File: config.mk
export PLATFORM = ihp-sg13g2
export DESIGN_NAME = multicycle_controller
export DESIGN_NICKNAME = d
export VERILOG_FILES = /design/src/rtl/mips_ctrl_pkg.sv /design/src/rtl/mc_alu_dec.sv /design/src/rtl/multicycle_controller.sv
export SDC_FILE = /design/constraint.sdc
export NUM_CORES = 1
export LEC_CHECK = 0
export ABC_CLOCK_PERIOD_IN_PS = 2350
export BUFFER_PORTS_ARGS = -buffer_cell sg13g2_buf_4
export CAP_MARGIN = 25
export CELL_PAD_IN_SITES_DETAIL_PLACEMENT = 1
export CELL_PAD_IN_SITES_GLOBAL_PLACEMENT = 2
export CORE_MARGIN = 30
export CORE_UTILIZATION = 36
export CTS_BUF_LIST = sg13g2_buf_16
export CTS_CLUSTER_DIAMETER = 40
export DETAILED_ROUTE_END_ITERATION = 6
export PLACE_DENSITY_LB_ADDON = 0.1
export SYNTH_ARGS = -nofsm -noshare
export SYNTH_HDL_FRONTEND = slang
export SYNTH_SLANG_ARGS = --single-unit
File: constraint.sdc
create_clock -name clk -period 2.35 [get_ports clk]
set_clock_uncertainty 0.1 [all_clocks]
set_input_delay 0.1175 -clock clk [delete_from_list [all_inputs] [get_ports clk]]
set_output_delay 0.1175 -clock clk [all_outputs]
set_load 0.01 [all_outputs]
File: src/rtl/mips_ctrl_pkg.sv
// -----------------------------------------------------------------------------
// mips_ctrl_pkg
// Shared constants for the multicycle MIPS control unit: instruction opcodes,
// R-type funct codes, ALUControl encodings, the ALU operation selector used
// between the FSM and the ALU decoder, and the FSM state encoding.
// -----------------------------------------------------------------------------
package mips_ctrl_pkg;

    // Opcodes (instr[31:26])
    localparam logic [5:0] OP_RTYPE = 6'b000000;
    localparam logic [5:0] OP_LW    = 6'b100011;
    localparam logic [5:0] OP_SW    = 6'b101011;
    localparam logic [5:0] OP_BEQ   = 6'b000100;
    localparam logic [5:0] OP_ADDI  = 6'b001000;
    localparam logic [5:0] OP_J     = 6'b000010;

    // R-type funct codes (instr[5:0])
    localparam logic [5:0] FN_ADD = 6'b100000;
    localparam logic [5:0] FN_SUB = 6'b100010;
    localparam logic [5:0] FN_AND = 6'b100100;
    localparam logic [5:0] FN_OR  = 6'b100101;
    localparam logic [5:0] FN_SLT = 6'b101010;

    // ALUControl encodings
    localparam logic [2:0] ALU_ADD = 3'b010;
    localparam logic [2:0] ALU_SUB = 3'b110;
    localparam logic [2:0] ALU_AND = 3'b000;
    localparam logic [2:0] ALU_OR  = 3'b001;
    localparam logic [2:0] ALU_SLT = 3'b111;

    // Operation class requested by the FSM from the ALU decoder
    typedef enum logic [1:0] {
        ALUOP_ADD   = 2'b00,
        ALUOP_SUB   = 2'b01,
        ALUOP_FUNCT = 2'b10
    } aluop_t;

    // FSM states; encodings 12..15 are unused and recover to FETCH
    typedef enum logic [3:0] {
        S_FETCH    = 4'd0,
        S_DECODE   = 4'd1,
        S_MEMADR   = 4'd2,
        S_MEMREAD  = 4'd3,
        S_MEMWB    = 4'd4,
        S_MEMWRITE = 4'd5,
        S_EXECUTE  = 4'd6,
        S_ALUWB    = 4'd7,
        S_BRANCH   = 4'd8,
        S_ADDIEX   = 4'd9,
        S_ADDIWB   = 4'd10,
        S_JUMP     = 4'd11
    } state_t;

    // True for opcodes the controller knows how to sequence
    function automatic logic is_supported_op(input logic [5:0] op);
        logic ok;
        case (op)
            OP_RTYPE, OP_LW, OP_SW, OP_BEQ, OP_ADDI, OP_J: ok = 1'b1;
            default:                                       ok = 1'b0;
        endcase
        return ok;
    endfunction

endpackage

File: src/rtl/mc_alu_dec.sv
// -----------------------------------------------------------------------------
// mc_alu_dec
// Purely combinational ALU decoder. Maps the FSM's operation class (add, sub,
// or "use funct") and the R-type funct field onto the 3-bit ALUControl.
// Ports:
//   aluop         in   2  operation class from the FSM
//   funct         in   6  instr[5:0]
//   alu_control   out  3  ALUControl encoding
//   funct_illegal out  1  funct not supported (only meaningful for ALUOP_FUNCT)
// -----------------------------------------------------------------------------
module mc_alu_dec
    import mips_ctrl_pkg::*;
(
    input  aluop_t     aluop,
    input  logic [5:0] funct,
    output logic [2:0] alu_control,
    output logic       funct_illegal
);

    // Decode operation class and funct into ALUControl; unknown funct falls back to add
    always_comb begin
        alu_control   = ALU_ADD;
        funct_illegal = 1'b0;
        case (aluop)
            ALUOP_ADD: alu_control = ALU_ADD;
            ALUOP_SUB: alu_control = ALU_SUB;
            ALUOP_FUNCT: begin
                case (funct)
                    FN_ADD: alu_control = ALU_ADD;
                    FN_SUB: alu_control = ALU_SUB;
                    FN_AND: alu_control = ALU_AND;
                    FN_OR:  alu_control = ALU_OR;
                    FN_SLT: alu_control = ALU_SLT;
                    default: begin
                        alu_control   = ALU_ADD;
                        funct_illegal = 1'b1;
                    end
                endcase
            end
            default: alu_control = ALU_ADD;
        endcase
    end

endmodule

File: src/rtl/multicycle_controller.sv
// -----------------------------------------------------------------------------
// multicycle_controller
// Control FSM for a multicycle MIPS datapath (lw, sw, R-type, beq, addi, j).
// Datapath selects are decoded from the current state; memory-qualified
// strobes (IRWrite/PCEn in FETCH, PCEn in BRANCH) follow mem_ready / zero in
// the same cycle so a stalled access never commits. Also counts retired
// instructions.
// Ports:
//   clk, rst_n          clock, asynchronous active-low reset
//   opcode, funct       instruction fields from the instruction register
//   zero                ALU zero flag (beq decision)
//   mem_ready           completion of the current memory request
//   mem_req, IorD, MemWrite, IRWrite, RegDst, MemToReg, RegWrite, ALUSrcA,
//   ALUSrcB[1:0], PCSrc[1:0], PCEn, ALUControl[2:0]   datapath control
//   state_o[3:0]        current state (debug)
//   illegal_op          one-cycle pulse on unsupported opcode/funct
//   instr_count[31:0]   retired-instruction counter (wraps)
// -----------------------------------------------------------------------------
module multicycle_controller
    import mips_ctrl_pkg::*;
#(
    parameter int IMEM_WAIT_OK = 1
)
(
    input  logic        clk,
    input  logic        rst_n,
    input  logic [5:0]  opcode,
    input  logic [5:0]  funct,
    input  logic        zero,
    input  logic        mem_ready,
    output logic        mem_req,
    output logic        IorD,
    output logic        MemWrite,
    output logic        IRWrite,
    output logic        RegDst,
    output logic        MemToReg,
    output logic        RegWrite,
    output logic        ALUSrcA,
    output logic [1:0]  ALUSrcB,
    output logic [1:0]  PCSrc,
    output logic        PCEn,
    output logic [2:0]  ALUControl,
    output logic [3:0]  state_o,
    output logic        illegal_op,
    output logic [31:0] instr_count
);

    state_t      state_q, state_d;
    logic [31:0] instr_count_q, instr_count_d;

    logic        ready_s;
    logic        retire_s;
    logic        mem_req_s, iord_s, memwrite_s, irwrite_s;
    logic        regdst_s, memtoreg_s, regwrite_s, alusrca_s, pcen_s;
    logic [1:0]  alusrcb_s, pcsrc_s;
    logic        illegal_s;
    aluop_t      aluop_s;
    logic [2:0]  alu_control_s;
    logic        funct_illegal_s;

    // With stalls disabled every memory access is treated as completing at once
    assign ready_s = (IMEM_WAIT_OK != 0) ? mem_ready : 1'b1;

    mc_alu_dec u_alu_dec (
        .aluop         (aluop_s),
        .funct         (funct),
        .alu_control   (alu_control_s),
        .funct_illegal (funct_illegal_s)
    );

    // Next-state, retirement and per-state datapath control decode
    always_comb begin
        state_d    = S_FETCH;
        retire_s   = 1'b0;
        mem_req_s  = 1'b0;
        iord_s     = 1'b0;
        memwrite_s = 1'b0;
        irwrite_s  = 1'b0;
        regdst_s   = 1'b0;
        memtoreg_s = 1'b0;
        regwrite_s = 1'b0;
        alusrca_s  = 1'b0;
        alusrcb_s  = 2'b00;
        pcsrc_s    = 2'b00;
        pcen_s     = 1'b0;
        illegal_s  = 1'b0;
        aluop_s    = ALUOP_ADD;
        case (state_q)
            S_FETCH: begin
                // PC+4 computed every cycle; IR and PC only load on completion
                mem_req_s = 1'b1;
                alusrcb_s = 2'b01;
                if (ready_s) begin
                    irwrite_s = 1'b1;
                    pcen_s    = 1'b1;
                    state_d   = S_DECODE;
                end else begin
                    state_d   = S_FETCH;
                end
            end
            S_DECODE: begin
                // Branch target precomputed into ALUOut while decoding
                alusrcb_s = 2'b11;
                case (opcode)
                    OP_LW, OP_SW: state_d = S_MEMADR;
                    OP_RTYPE:     state_d = S_EXECUTE;
                    OP_BEQ:       state_d = S_BRANCH;
                    OP_ADDI:      state_d = S_ADDIEX;
                    OP_J:         state_d = S_JUMP;
                    default: begin
                        state_d   = S_FETCH;
                        illegal_s = 1'b1;
                    end
                endcase
            end
            S_MEMADR: begin
                alusrca_s = 1'b1;
                alusrcb_s = 2'b10;
                if (opcode == OP_SW) begin
                    state_d = S_MEMWRITE;
                end else begin
                    state_d = S_MEMREAD;
                end
            end
            S_MEMREAD: begin
                mem_req_s = 1'b1;
                iord_s    = 1'b1;
                if (ready_s) begin
                    state_d = S_MEMWB;
                end else begin
                    state_d = S_MEMREAD;
                end
            end
            S_MEMWB: begin
                memtoreg_s = 1'b1;
                regwrite_s = 1'b1;
                retire_s   = 1'b1;
                state_d    = S_FETCH;
            end
            S_MEMWRITE: begin
                // MemWrite held through every stall cycle of the store
                mem_req_s  = 1'b1;
                iord_s     = 1'b1;
                memwrite_s = 1'b1;
                if (ready_s) begin
                    retire_s = 1'b1;
                    state_d  = S_FETCH;
                end else begin
                    state_d  = S_MEMWRITE;
                end
            end
            S_EXECUTE: begin
                alusrca_s = 1'b1;
                aluop_s   = ALUOP_FUNCT;
                illegal_s = funct_illegal_s;
                state_d   = S_ALUWB;
            end
            S_ALUWB: begin
                regdst_s   = 1'b1;
                regwrite_s = 1'b1;
                retire_s   = 1'b1;
                state_d    = S_FETCH;
            end
            S_BRANCH: begin
                alusrca_s = 1'b1;
                aluop_s   = ALUOP_SUB;
                pcsrc_s   = 2'b01;
                pcen_s    = zero;
                retire_s  = 1'b1;
                state_d   = S_FETCH;
            end
            S_ADDIEX: begin
                alusrca_s = 1'b1;
                alusrcb_s = 2'b10;
                state_d   = S_ADDIWB;
            end
            S_ADDIWB: begin
                regwrite_s = 1'b1;
                retire_s   = 1'b1;
                state_d    = S_FETCH;
            end
            S_JUMP: begin
                pcsrc_s  = 2'b10;
                pcen_s   = 1'b1;
                retire_s = 1'b1;
                state_d  = S_FETCH;
            end
            default: begin
                state_d = S_FETCH;
            end
        endcase
    end

    // Retire counter next value; wraps naturally at 32 bits
    always_comb begin
        if (retire_s) begin
            instr_count_d = instr_count_q + 32'd1;
        end else begin
            instr_count_d = instr_count_q;
        end
    end

    // FSM state and retire counter registers
    always_ff @(posedge clk or negedge rst_n) begin
        if (!rst_n) begin
            state_q       <= S_FETCH;
            instr_count_q <= 32'd0;
        end else begin
            state_q       <= state_d;
            instr_count_q <= instr_count_d;
        end
    end

    // Side-effecting strobes are gated by rst_n so they drop the instant reset asserts
    assign mem_req    = mem_req_s  & rst_n;
    assign MemWrite   = memwrite_s & rst_n;
    assign IRWrite    = irwrite_s  & rst_n;
    assign RegWrite   = regwrite_s & rst_n;
    assign PCEn       = pcen_s     & rst_n;
    assign illegal_op = illegal_s  & rst_n;

    assign IorD        = iord_s;
    assign RegDst      = regdst_s;
    assign MemToReg    = memtoreg_s;
    assign ALUSrcA     = alusrca_s;
    assign ALUSrcB     = alusrcb_s;
    assign PCSrc       = pcsrc_s;
    assign ALUControl  = alu_control_s;
    assign state_o     = state_q;
    assign instr_count = instr_count_q;

endmodule

==> results of run 1 <==
-- per-stage QoR --
| stage | hold WS, ps | cells | setup slack [ps] | instance area, um^2 | utilization [%] |
|---|---|---|---|---|---|
| global route | 38.1 | 315 | 468 | 5230 | 49.6 |
| detailed placement | 178 | 302 | 651 | 4800 | 45.6 |
| finish | 56.0 | 315 | 652 | 5230 | 49.6 |
| global placement | 177 | 302 | 689 | 4800 | 45.6 |
| floorplan | 115 | 233 | 1080 | 3860 | - |
| CTS | 58.1 | 315 | 641 | 5230 | 49.6 |
-- worst max-delay path: stages (launching register included) --
cell      delay [ps]
dfrbpq_1         280
inv_2            130
a221oi_1         250
nand3_1          460
nor4_2           220
xor2_1           130
-- Yosys cell counts --
cell type	instances
dfrbpq_1	36
xnor2_1	29
nand3_1	18
nand2_1	17
nand4_1	14
o21ai_1	13
nor2_1	12
inv_1	10
and2_1	8
nor3_1	8
a21oi_1	7
nand2b_1	6
nor2b_1	6
nor4_2	6
xor2_1	6
a22oi_1	4
buf_1	4
nor4_1	4
a221oi_1	3
and3_1	3
and4_1	3
buf_2	3
buf_8	3
inv_2	2
or2_1	2
a21o_1	1
buf_4	1
nor2_2	1
nor2b_2	1
or2_2	1
or3_1	1
-- cell usage in the layout (no fill, tap or decap), types with 2 or more instances in the layout --
master	n
a21oi_1	7
a221oi_1	3
a22oi_1	4
and2_1	8
and3_1	3
and4_1	3
buf_1	11
buf_16	9
buf_4	68
dfrbpq_1	36
inv_1	14
inv_2	2
nand2_1	17
nand2b_1	6
nand3_1	18
nand4_1	14
nor2_1	12
nor2b_1	6
nor3_1	8
nor4_1	4
nor4_2	6
o21ai_1	13
or2_1	2
xnor2_1	29
xor2_1	6
-- layout make-up --
| type | instances | area, um^2 |
|---|---|---|
| sequential | 36 | 1760 |
| clock buffer | 9 | 408 |
| clock inverter | 4 | 21.8 |
| multi-input combinational | 174 | 1890 |
| timing repair buffer | 80 | 1080 |
| fill | 723 | 5300 |
| inverter | 12 | 68.9 |
-- cell families (layout without fill, tap and decap cells) --
family,after synthesis,after routing
simple gates,111,111
compound gates,28,28
buf+inv,23,105
flops,36,36
xor+xnor,35,35
-- worst paths after layout --
path / endpoint / slack [ps] / cells after the start
min in group clk: state_o[2] / 100 / 4
max reg2reg: instr_count[20] / 650 / 5
min reg2reg: instr_count[31] / 180 / 1
min: instr_count[8] / 60 / 1
max in group asynchronous: instr_count[15] / 1380 / 4
max: instr_count[20] / 650 / 5
-- layer usage --
metal | part of all wire, % | up-vias
Metal1 | - | 1004
Metal2 | 55 | 885
Metal3 | 45 | 2
Metal4 | 0.063 | 0
Metal5 | 0 | -
-- power by group through the flow --
stage          registers [W]  clock network [W]  logic, W
2_1_floorplan       0.000940                  0  0.000162
3_3_place_gp        0.000944                  0  0.000359
3_5_place_dp        0.000945                  0  0.000359
4_1_cts             0.000940           0.000789  0.000362
5_1_grt             0.000947           0.000814  0.000388
6_report            0.000939           0.000776  0.000353
-- state kept, by name (all words and copies together), names as in the netlist --
signal and cells:
state_o 4, instr_count 32
==> reports/qor.yml, run 1 <==
ir_worst_vdd_v: 0.00508
syn_to_final_growth_pct: 35.3
synth_area_leader_cell: "dfrbpq_1"
hp-class: "input port to asynchronous set/reset pin"
syn_inst: 233
p_sw_w: 0.000436
dr_total_vias: 1891
grt_pass1_vias: 2072
yosysWarnings: 1
die_y_um: 164
switching_share_pct: 21.1
synth_comb_area_leader: "simple AND/OR/NAND/NOR gates"
p_total_w: 0.00207
synth_compound_area_share_pct: 7.27
gp_congestion: 0.512
cap_violations: 0
drt_iter0_drc: 72
initial_core_util_pct: 36.7
wl_per_cell_um: 30.3
grt_pass1_wl_um: 14600
grt.metal2_usage_pct: 12.0
die_area_um2: 26800
track_usage_pct: 4.99
vias_per_cell: 6.00
cts_resized: 0
comb_power_share_pct: 17.1
insertion_delay_ps: 160
grt.busiest_layer: "Metal2"
p_leak_nw: 339
fanout_violations: 0
hold_violations: 0
cts_tree: "done"
htreeDepth: 3
seqPwrFrac_pct: 45.4
clock_path_buffers: 2
antenna_found_initial: 0
fin_setup_tns_ps: 0
syn-num-nets: 249
path_class: "flip-flop to flip-flop"
dr_wl_metal3_um: 4320
drive_gt1_share_pct: 28.3
hold_buffers: 0
taps: 0
wl_metal4_um: 6
status: "finished clean"
worst-path-max-fanout: 8
drt_wl_total_um: 9530
slew_headroom_pct: 81.3
timing.rr.start: "state_o[3]"
yosysUniqueCellTypes: 31
cts.clk_slew.worst_paths_ps: 20
clkPwrFrac_pct: 37.5
drv_slew: 0
ys_seq_area_share_pct: 45.6
worst_pin_slew_ps: 470
synth_top_area_share_pct: 45.6
drt_pass1_iterations: 4
ys_top_cells_by_area: "dfrbpq_1 46%, xnor2_1 11%, nand3_1 4.2%, nand4_1 3.9%, nor4_2 3.4%"
avgSynthCellArea_um2: 16.6
grt_max_degree: 9
metal2_length_um: 5210
crit_start: "state_o[3]"
setup_viol: 0
fin_crit_ps: 1700
crit_arrival_ps: 1630
postRouteAntennaNets: 0
nNetsFinal: 329
cts_buffers: 9
cp-start-kind: "flip-flop"
remaining_drc_errors: 0
row_count: 27
numPortBuffers: 68
gr-total-overflow: 0
yosys_register_bits: 36
root_buffer: "buf_16"
place_hpwl_um: 7840
die_w_um: 164
rsz0062_at_grt: "no"
max_freq_ghz: 0.589
cts_sinks: 36
grt_util_metal3_pct: 8.37
muxShareOfSynthArea_pct: 0
core-area_um2: 10500
cts_setup_buffers: 0
boundaryPins: 69
powerDensity_nw_per_um2: 396
diodes: 0
fin_crit_sh_pct: 72.2
metal4_usage_pct: 0
syn_area_um2: 3860
synth_xor_area_share_pct: 13.1
end_kind: "flip-flop"
crit_required_ps: 2290
synth-simple-area-share_pct: 28.5
cellInternalPower_w: 0.00163
Power figures use the tool's default switching activity.
==> inputs of run 2 (changes only) <==
--- a/config.mk
+++ b/config.mk
@@ -5,13 +5,14 @@
 export SDC_FILE = /design/constraint.sdc
 export NUM_CORES = 1
 export LEC_CHECK = 0
-export ABC_CLOCK_PERIOD_IN_PS = 2350
+export ABC_AREA = 1
+export ABC_CLOCK_PERIOD_IN_PS = 1750
 export BUFFER_PORTS_ARGS = -buffer_cell sg13g2_buf_4
 export CAP_MARGIN = 25
 export CELL_PAD_IN_SITES_DETAIL_PLACEMENT = 1
 export CELL_PAD_IN_SITES_GLOBAL_PLACEMENT = 2
 export CORE_MARGIN = 30
-export CORE_UTILIZATION = 36
+export CORE_UTILIZATION = 32
 export CTS_BUF_LIST = sg13g2_buf_16
 export CTS_CLUSTER_DIAMETER = 40
 export DETAILED_ROUTE_END_ITERATION = 6
==> constraint.sdc (replaced) <==
create_clock -name clk -period 1.75 [get_ports clk]
set_clock_uncertainty 0.1 [all_clocks]
set_input_delay 0.0875 -clock clk [delete_from_list [all_inputs] [get_ports clk]]
set_output_delay 0.0875 -clock clk [all_outputs]
set_load 0.01 [all_outputs]
==> run 2 against run 1 <==
Sequential power grew 34%. Utilization shrank 1.2 points. Sequential share of layout area grew 0.39 points. Count of clock-buffer cells in the layout is the same. Maximum frequency grew 4.7%. Synthesized area shrank 7.3%. Combinational power grew 37%. Non-clock buffer count grew 9. Worst hold slack lost 30 ps. Via count shrank 5.3%. Highest routed layer unchanged.
==> reports/qor.yml, run 2 <==
nNetsFinal: 359  # +9.1%
syn-num-nets: 259  # +4.0%
r2r_cells: 12  # +7
drt_iter0_drc: 35  # -51%
max_freq_ghz: 0.617  # +4.7%
ys_seq_area_share_pct: 49.2  # +3.6 points
cts.clk_slew.worst_paths_ps: 20  # about the same
dr_total_vias: 1791  # -5.3%
die_y_um: 166  # +1.3%
drive_gt1_share_pct: 30.4  # +2.2 points
row_count: 27  # unchanged
drt_pass1_iterations: 4  # unchanged
avgSynthCellArea_um2: 14.7  # -11%
dr_wl_metal3_um: 3650  # -15%
status: "finished clean"
setup_viol: 0  # unchanged
initial_core_util_pct: 33.4  # -3.3 points
cts_sinks: 36  # unchanged
vias_per_cell: 5.19  # -14%
yosys_register_bits: 36  # unchanged
fanout_violations: 0  # unchanged
yosysUniqueCellTypes: 22  # -29%
metal2_length_um: 5240  # +0.69%
hp-class: "input port to asynchronous set/reset pin"
hold_violations: 0  # unchanged
root_buffer: "buf_16"
antenna_found_initial: 0  # unchanged
synth_common_cells: "36 x dfrbpq_1, 35 x inv_1, 35 x nand2_1"
htreeDepth: 3  # unchanged
critPathBufInv: 3  # +2
synth_most_common_cell: "dfrbpq_1"
gr-total-overflow: 0  # unchanged
worst_pin_slew_ps: 248  # -221 ps
synth_top_area_share_pct: 49.2  # +3.6 points
core-area_um2: 10700  # +1.9%
ys_top_cells_by_area: "dfrbpq_1 49%, nand2_1 7.1%, xnor2_1 5.7%, nand3_1 5.6%, inv_1 5.3%"
synth_flop_cell: "dfrbpq_1"
largest_reg_flops: 32  # unchanged
drv_slew: 0  # unchanged
synth_area_leader_cell: "dfrbpq_1"
numPortBuffers: 68  # unchanged
boundaryPins: 69  # unchanged
clock_path_buffers: 2  # unchanged
wl_metal4_um: 76  # +1200%
fin_util_pct: 48.4  # -1.2 points
timing.rr.start: "state_o[1]"
multi_input_area_um2: 1640  # -13%
diodes: 0  # unchanged
fin_crit_sh_pct: 92.7  # +20 points
place_hpwl_um: 7600  # -3.1%
cts_tree: "done"
syn_inst: 243  # +4.3%
max_stage_delay_ps: 210  # -250 ps
end_kind: "flip-flop"
grt_max_degree: 9  # unchanged
drt_wl_total_um: 8970  # -5.9%
worst-path-max-fanout: 5  # -3
rsz0062_at_grt: "no"
r2r_end: "instr_count[27]"
grt_pass1_wl_um: 13500  # -7.3%
critPathTopFamily: "simple AND/OR/NAND/NOR gates"
insertion_delay_ps: 160  # about the same
crit_arrival_ps: 1560  # -70 ps
fin_crit_ps: 1620  # -75.8 ps
ir_worst_vdd_v: 0.00683  # +35%
gp_congestion: 0.510  # -0.29%
yosysWarnings: 1  # unchanged
crit_path_top_delay_cell: "dfrbpq_2"
postRouteAntennaNets: 0  # unchanged
layout_commonest_cell: "buf_4"
cap_violations: 0  # unchanged
slew_headroom_pct: 90.1  # +8.8 points
cts_buffers: 9  # unchanged
syn_area_um2: 3580  # -7.3%
die_w_um: 166  # +1.3%
crit_chain: "inv_2 -> nor2_1 -> nand2_1 -> nor2b_2 -> nand2_2 -> nand4_1 -> nor3_2 -> nand3_1 -> buf_4 -> nor2_2 -> buf_1 -> xor2_1"
taps: 0  # unchanged
die_area_um2: 27500  # +2.7%
syn_to_final_growth_pct: 45.1
regArea_um2: 1770  # +0.51%
remaining_drc_errors: 0  # unchanged
mostFrequentLayoutCells: "69 x buf_4, 38 x inv_1, 32 x nand2_1, 31 x dfrbpq_1, 24 x nor2_1"
path_class: "flip-flop to flip-flop"
crit_required_ps: 1690  # -600 ps
hold_slack_ps: 25.8  # -30.2 ps
cp-start-kind: "flip-flop"
rrSetupSlack_ps: 130  # -520 ps
powerDensity_nw_per_um2: 536  # +36%
p_leak_nw: 353  # +4.1%
track_usage_pct: 4.45  # -0.54 points
fill_cells: 747  # +3.3%
wl_per_cell_um: 26.0  # -14%
grt_pass1_vias: 1985  # -4.2%
==> run 2: changes by cell type after synthesis, sizes merged, moves of 5 or more <==
| cell | change |
|---|---|
| inv | +25 |
| buf | -11 |
| nor4 | -6 |
| nor2b | +5 |
| nor2 | +18 |
| xnor2 | -15 |
| and2 | -6 |
| o21ai | -9 |
| nand2 | +20 |
| nand4 | -10 |
| a21oi | +8 |
==> run 2: worst max-delay path by stage <==
| stage | cells past startpoint | to | start | slack, ps |
|---|---|---|---|---|
| finish | 12 | instr_count[27] | state_o[1] | 130 |
| detailed placement | 10 | instr_count[30] | instr_count[0] | -20 |
| floorplan | 11 | instr_count[30] | state_o[1] | 130 |
| global route | 10 | instr_count[27] | instr_count[2] | 8 |
| global placement | 10 | instr_count[24] | instr_count[0] | 4 |
| CTS | 10 | instr_count[25] | instr_count[0] | 2 |
==> run 2: power by group <==
group / total (W) / internal [W] / switching (W)
sequential: 0.00126 / 0.00121 / 0.0000558
clock: 0.00104 / 0.000752 / 0.000286
combinational: 0.000484 / 0.000243 / 0.000240
total: 0.00278 / 0.00220 / 0.000582
==> run 2: layer usage <==
metal   part of all wire (%)  vias to the layer above  track usage (%)
Metal3                    41                        2             6.88
Metal2                    58                      772             11.4
Metal1                     -                     1017                -
Metal5                     0                        -                0
Metal4                  0.85                        0                0
==> run 2: cell type report <==
class | instances | area share [%]
clock inverters | 4 | 0.419
repair buffers | 89 | 22.1
inverters | 37 | 3.98
clock buffers | 9 | 7.86
multi-input cells | 170 | 31.5
flip-flops and latches | 36 | 34.1
==> run 2: repair_timing <==
action                     in CTS  in global routing
hold buffers                    0                  0
setup endpoints to repair       1                 11
setup buffers                   2                  5
pin swaps                       0                  6
gates resized for setup         0                 14
==> run 2: stage by stage <==
stage / std cells / power, W / worst slack [ps] / instance area, um^2 / TNS [ps]
after floorplan: 243 / 0.00146 / 127 / 3580 / 0
after global placement: 325 / 0.00176 / 4.29 / 4670 / 0
after detailed placement: 325 / 0.00176 / -23.2 / 4670 / -23.2
after CTS: 340 / 0.00281 / 1.87 / 5120 / 0
after global routing: 345 / 0.00290 / 8.43 / 5200 / 0
final: 345 / 0.00278 / 128 / 5200 / 0
==> run 2: cells by family after synthesis <==
group / share of synthesized area, %
DFF: 49.2
xor gates and xnor gates: 8.51
and+or+nand+nor: 31.1
buffers and inverters: 5.72
AOI/OAI and AO/OA: 5.42
==> inputs of run 3 (changes only) <==
--- a/config.mk
+++ b/config.mk
@@ -7,7 +7,7 @@
 export LEC_CHECK = 0
 export ABC_AREA = 1
 export ABC_CLOCK_PERIOD_IN_PS = 1750
-export BUFFER_PORTS_ARGS = -buffer_cell sg13g2_buf_4
+export BUFFER_PORTS_ARGS = -buffer_cell sg13g2_buf_2
 export CAP_MARGIN = 25
 export CELL_PAD_IN_SITES_DETAIL_PLACEMENT = 1
 export CELL_PAD_IN_SITES_GLOBAL_PLACEMENT = 2
==> run 3 against run 2 <==
Largest power group unchanged. Largest cell class unchanged. Maximum frequency is 1.3% higher. Count of clock-buffer cells in the layout stayed put. Sequential cell count stayed put.
==> reports/qor.yml, run 3 (synthesized netlist as in run 2, its figures left out) <==
status: "finished clean"
cap_violations: 0  # unchanged
drt_iter0_drc: 51  # +46%
critPathBufInv: 2  # -1
clock_path_buffers: 2  # unchanged
hold_slack_ps: 38.4  # +12.6 ps
r2r_end: "instr_count[30]"
fanout_violations: 0  # unchanged
switching_share_pct: 21.2  # +0.33 points
p_total_w: 0.00269  # -3.3%
gp_congestion: 0.510  # unchanged
grt_pass1_wl_um: 13800  # +2.0%
numPortBuffers: 68  # unchanged
hp-class: "input port to asynchronous set/reset pin"
syn_to_final_growth_pct: 33.5
root_buffer: "buf_16"
diodes: 0  # unchanged
grt_max_degree: 9  # unchanged
hold_buffers: 0  # unchanged
final_cells: 341  # -1.2%
fin_crit_ps: 1600  # -21.2 ps
boundaryPins: 69  # unchanged
wl_metal4_um: 3  # -96%
drt_pass1_iterations: 4  # unchanged
postRouteAntennaNets: 0  # unchanged
fill_cells: 766  # +2.5%
htreeDepth: 3  # unchanged
taps: 0  # unchanged
insertion_delay_ps: 160  # about the same
r2r_cells: 11  # -1
drt_wl_total_um: 9090  # +1.3%
nNetsFinal: 355  # -1.1%
end_kind: "flip-flop"
cp_common_cell: "nand3_1"
hold_violations: 0  # unchanged
drive_gt1_share_pct: 29.0  # -1.4 points
cts_sinks: 36  # unchanged
gr-total-overflow: 0  # unchanged
fin_crit_sh_pct: 91.5  # -1.2 points
timing.rr.start: "instr_count[2]"
cellInternalPower_w: 0.00212  # -3.7%
crit_chain: "nand3_1 -> nor2_2 -> nor2b_2 -> nand4_1 -> buf_2 -> nor3_2 -> nand3_1 -> buf_4 -> nor3_2 -> nand3_1 -> nand2_1"
rsz0062_at_grt: "yes"
slew_headroom_pct: 90.3  # +0.18 points
crit_required_ps: 1690  # about the same
layout_commonest_cell: "buf_2"
crit_path_end: "instr_count[30]"
dr_total_vias: 1801  # +0.56%
crit_arrival_ps: 1540  # -20 ps
seqPwrFrac_pct: 46.5  # +1.1 points
mostFrequentLayoutCells: "70 x buf_2, 38 x inv_1, 36 x dfrbpq_1, 34 x nand2_1, 24 x nor2_1"
p_sw_w: 0.000572  # -1.7%
cts_tree: "done"
grt_pass1_vias: 1944  # -2.1%
initial_core_util_pct: 33.4  # unchanged
ir_worst_vdd_v: 0.00684  # +0.20%
cts_buffers: 9  # unchanged
wl_per_cell_um: 26.7  # +2.5%
worst_pin_slew_ps: 244  # -4.42 ps
crit_path_top_delay_cell: "dfrbpq_1"
place_inst: 325  # unchanged
metal2_length_um: 5350  # +2.0%
cp-start-kind: "flip-flop"
max_stage_delay_ps: 210  # about the same
path_depth: 11  # -1
antenna_found_initial: 0  # unchanged
drv_slew: 0  # unchanged
largest_reg_flops: 32  # unchanged
setup_viol: 0  # unchanged
path_class: "flip-flop to flip-flop"
track_usage_pct: 4.50  # +0.049 points
place_hpwl_um: 7530  # -0.89%
crit_start: "instr_count[2]"
comb_power_share_pct: 15.0  # -2.4 points
row_count: 27  # unchanged
powerDensity_nw_per_um2: 563  # +5.1%
max_freq_ghz: 0.625  # +1.3%
die_y_um: 166  # unchanged
core-area_um2: 10700  # unchanged
die_area_um2: 27500  # unchanged
remaining_drc_errors: 0  # unchanged
critPathTopFamily: "simple AND/OR/NAND/NOR gates"
vias_per_cell: 5.28  # +1.7%
worst-path-max-fanout: 4  # -1
cts.clk_slew.worst_paths_ps: 20  # about the same
clkPwrFrac_pct: 38.5  # +1.2 points
dr_wl_metal3_um: 3740  # +2.3%
die_w_um: 166  # unchanged
rrSetupSlack_ps: 150  # +20 ps
top_layer: "Metal4"
p_leak_nw: 370  # +4.9%
-- run 3: changes by cell type in the layout (fill, tap and decap cells not counted) --
cell	delta
nand2_1	+2
nand2_2	-2
dfrbpq_2	-5
buf_4	-68
buf_2	+69
buf_1	-5
dfrbpq_1	+5
-- run 3: what timing repair did --
item	4_1_cts	5_1_grt
endpoints found under the setup margin	3	11
resized for setup	0	7
setup buffers	0	3
hold endpoints to repair	0	0
cloned	0	0
pin swaps	1	2
-- run 3: area by class of cell --
type	instances	area [um^2]	area share, %
Sequential cell	36	1760	36.9
Clock inverter	4	21.8	0.455
Multi-Input combinational cell	170	1630	34.1
Timing Repair Buffer	85	751	15.7
Clock buffer	9	408	8.54
Inverter	37	207	4.32
-- run 3: stage by stage --
| step | TNS, ps | utilization [%] | worst slack [ps] | area [um^2] |
|---|---|---|---|---|
| after detailed placement | 0 | 40.1 | 9.52 | 4300 |
| after floorplan | 0 | - | 127 | 3580 |
| after global routing | -36.3 | 44.6 | -17.1 | 4780 |
| after CTS | 0 | 44.1 | 1.18 | 4730 |
| after global placement | -19.5 | 40.1 | -8.07 | 4300 |
| final | 0 | 44.6 | 149 | 4780 |
-- run 3: metal layers --
metal / vias up / track usage [%]
Metal1: 1005 / -
Metal2: 794 / 11.9
Metal3: 2 / 6.72
Metal4: 0 / 0
Metal5: - / 0
-- run 3: worst min-delay path by stage --
| stage | slack [ps] | end | cells after the start |
|---|---|---|---|
| 3_3_place_gp | 180 | instr_count[16] | 1 |
| 6_report | 40 | state_o[3] | 1 |
| 4_1_cts | 30 | state_o[3] | 1 |
| 3_5_place_dp | 180 | instr_count[16] | 1 |
| 2_1_floorplan | 80 | instr_count[0] | 0 |
| 5_1_grt | 30 | state_o[3] | 1 |
-- run 3: power by group through the flow --
stage	clock, W	sequential [W]	combinational [W]
2_1_floorplan	0	0.00127	0.000190
3_3_place_gp	0	0.00126	0.000424
3_5_place_dp	0	0.00126	0.000423
4_1_cts	0.00105	0.00125	0.000423
5_1_grt	0.00109	0.00126	0.000457
6_report	0.00104	0.00125	0.000404
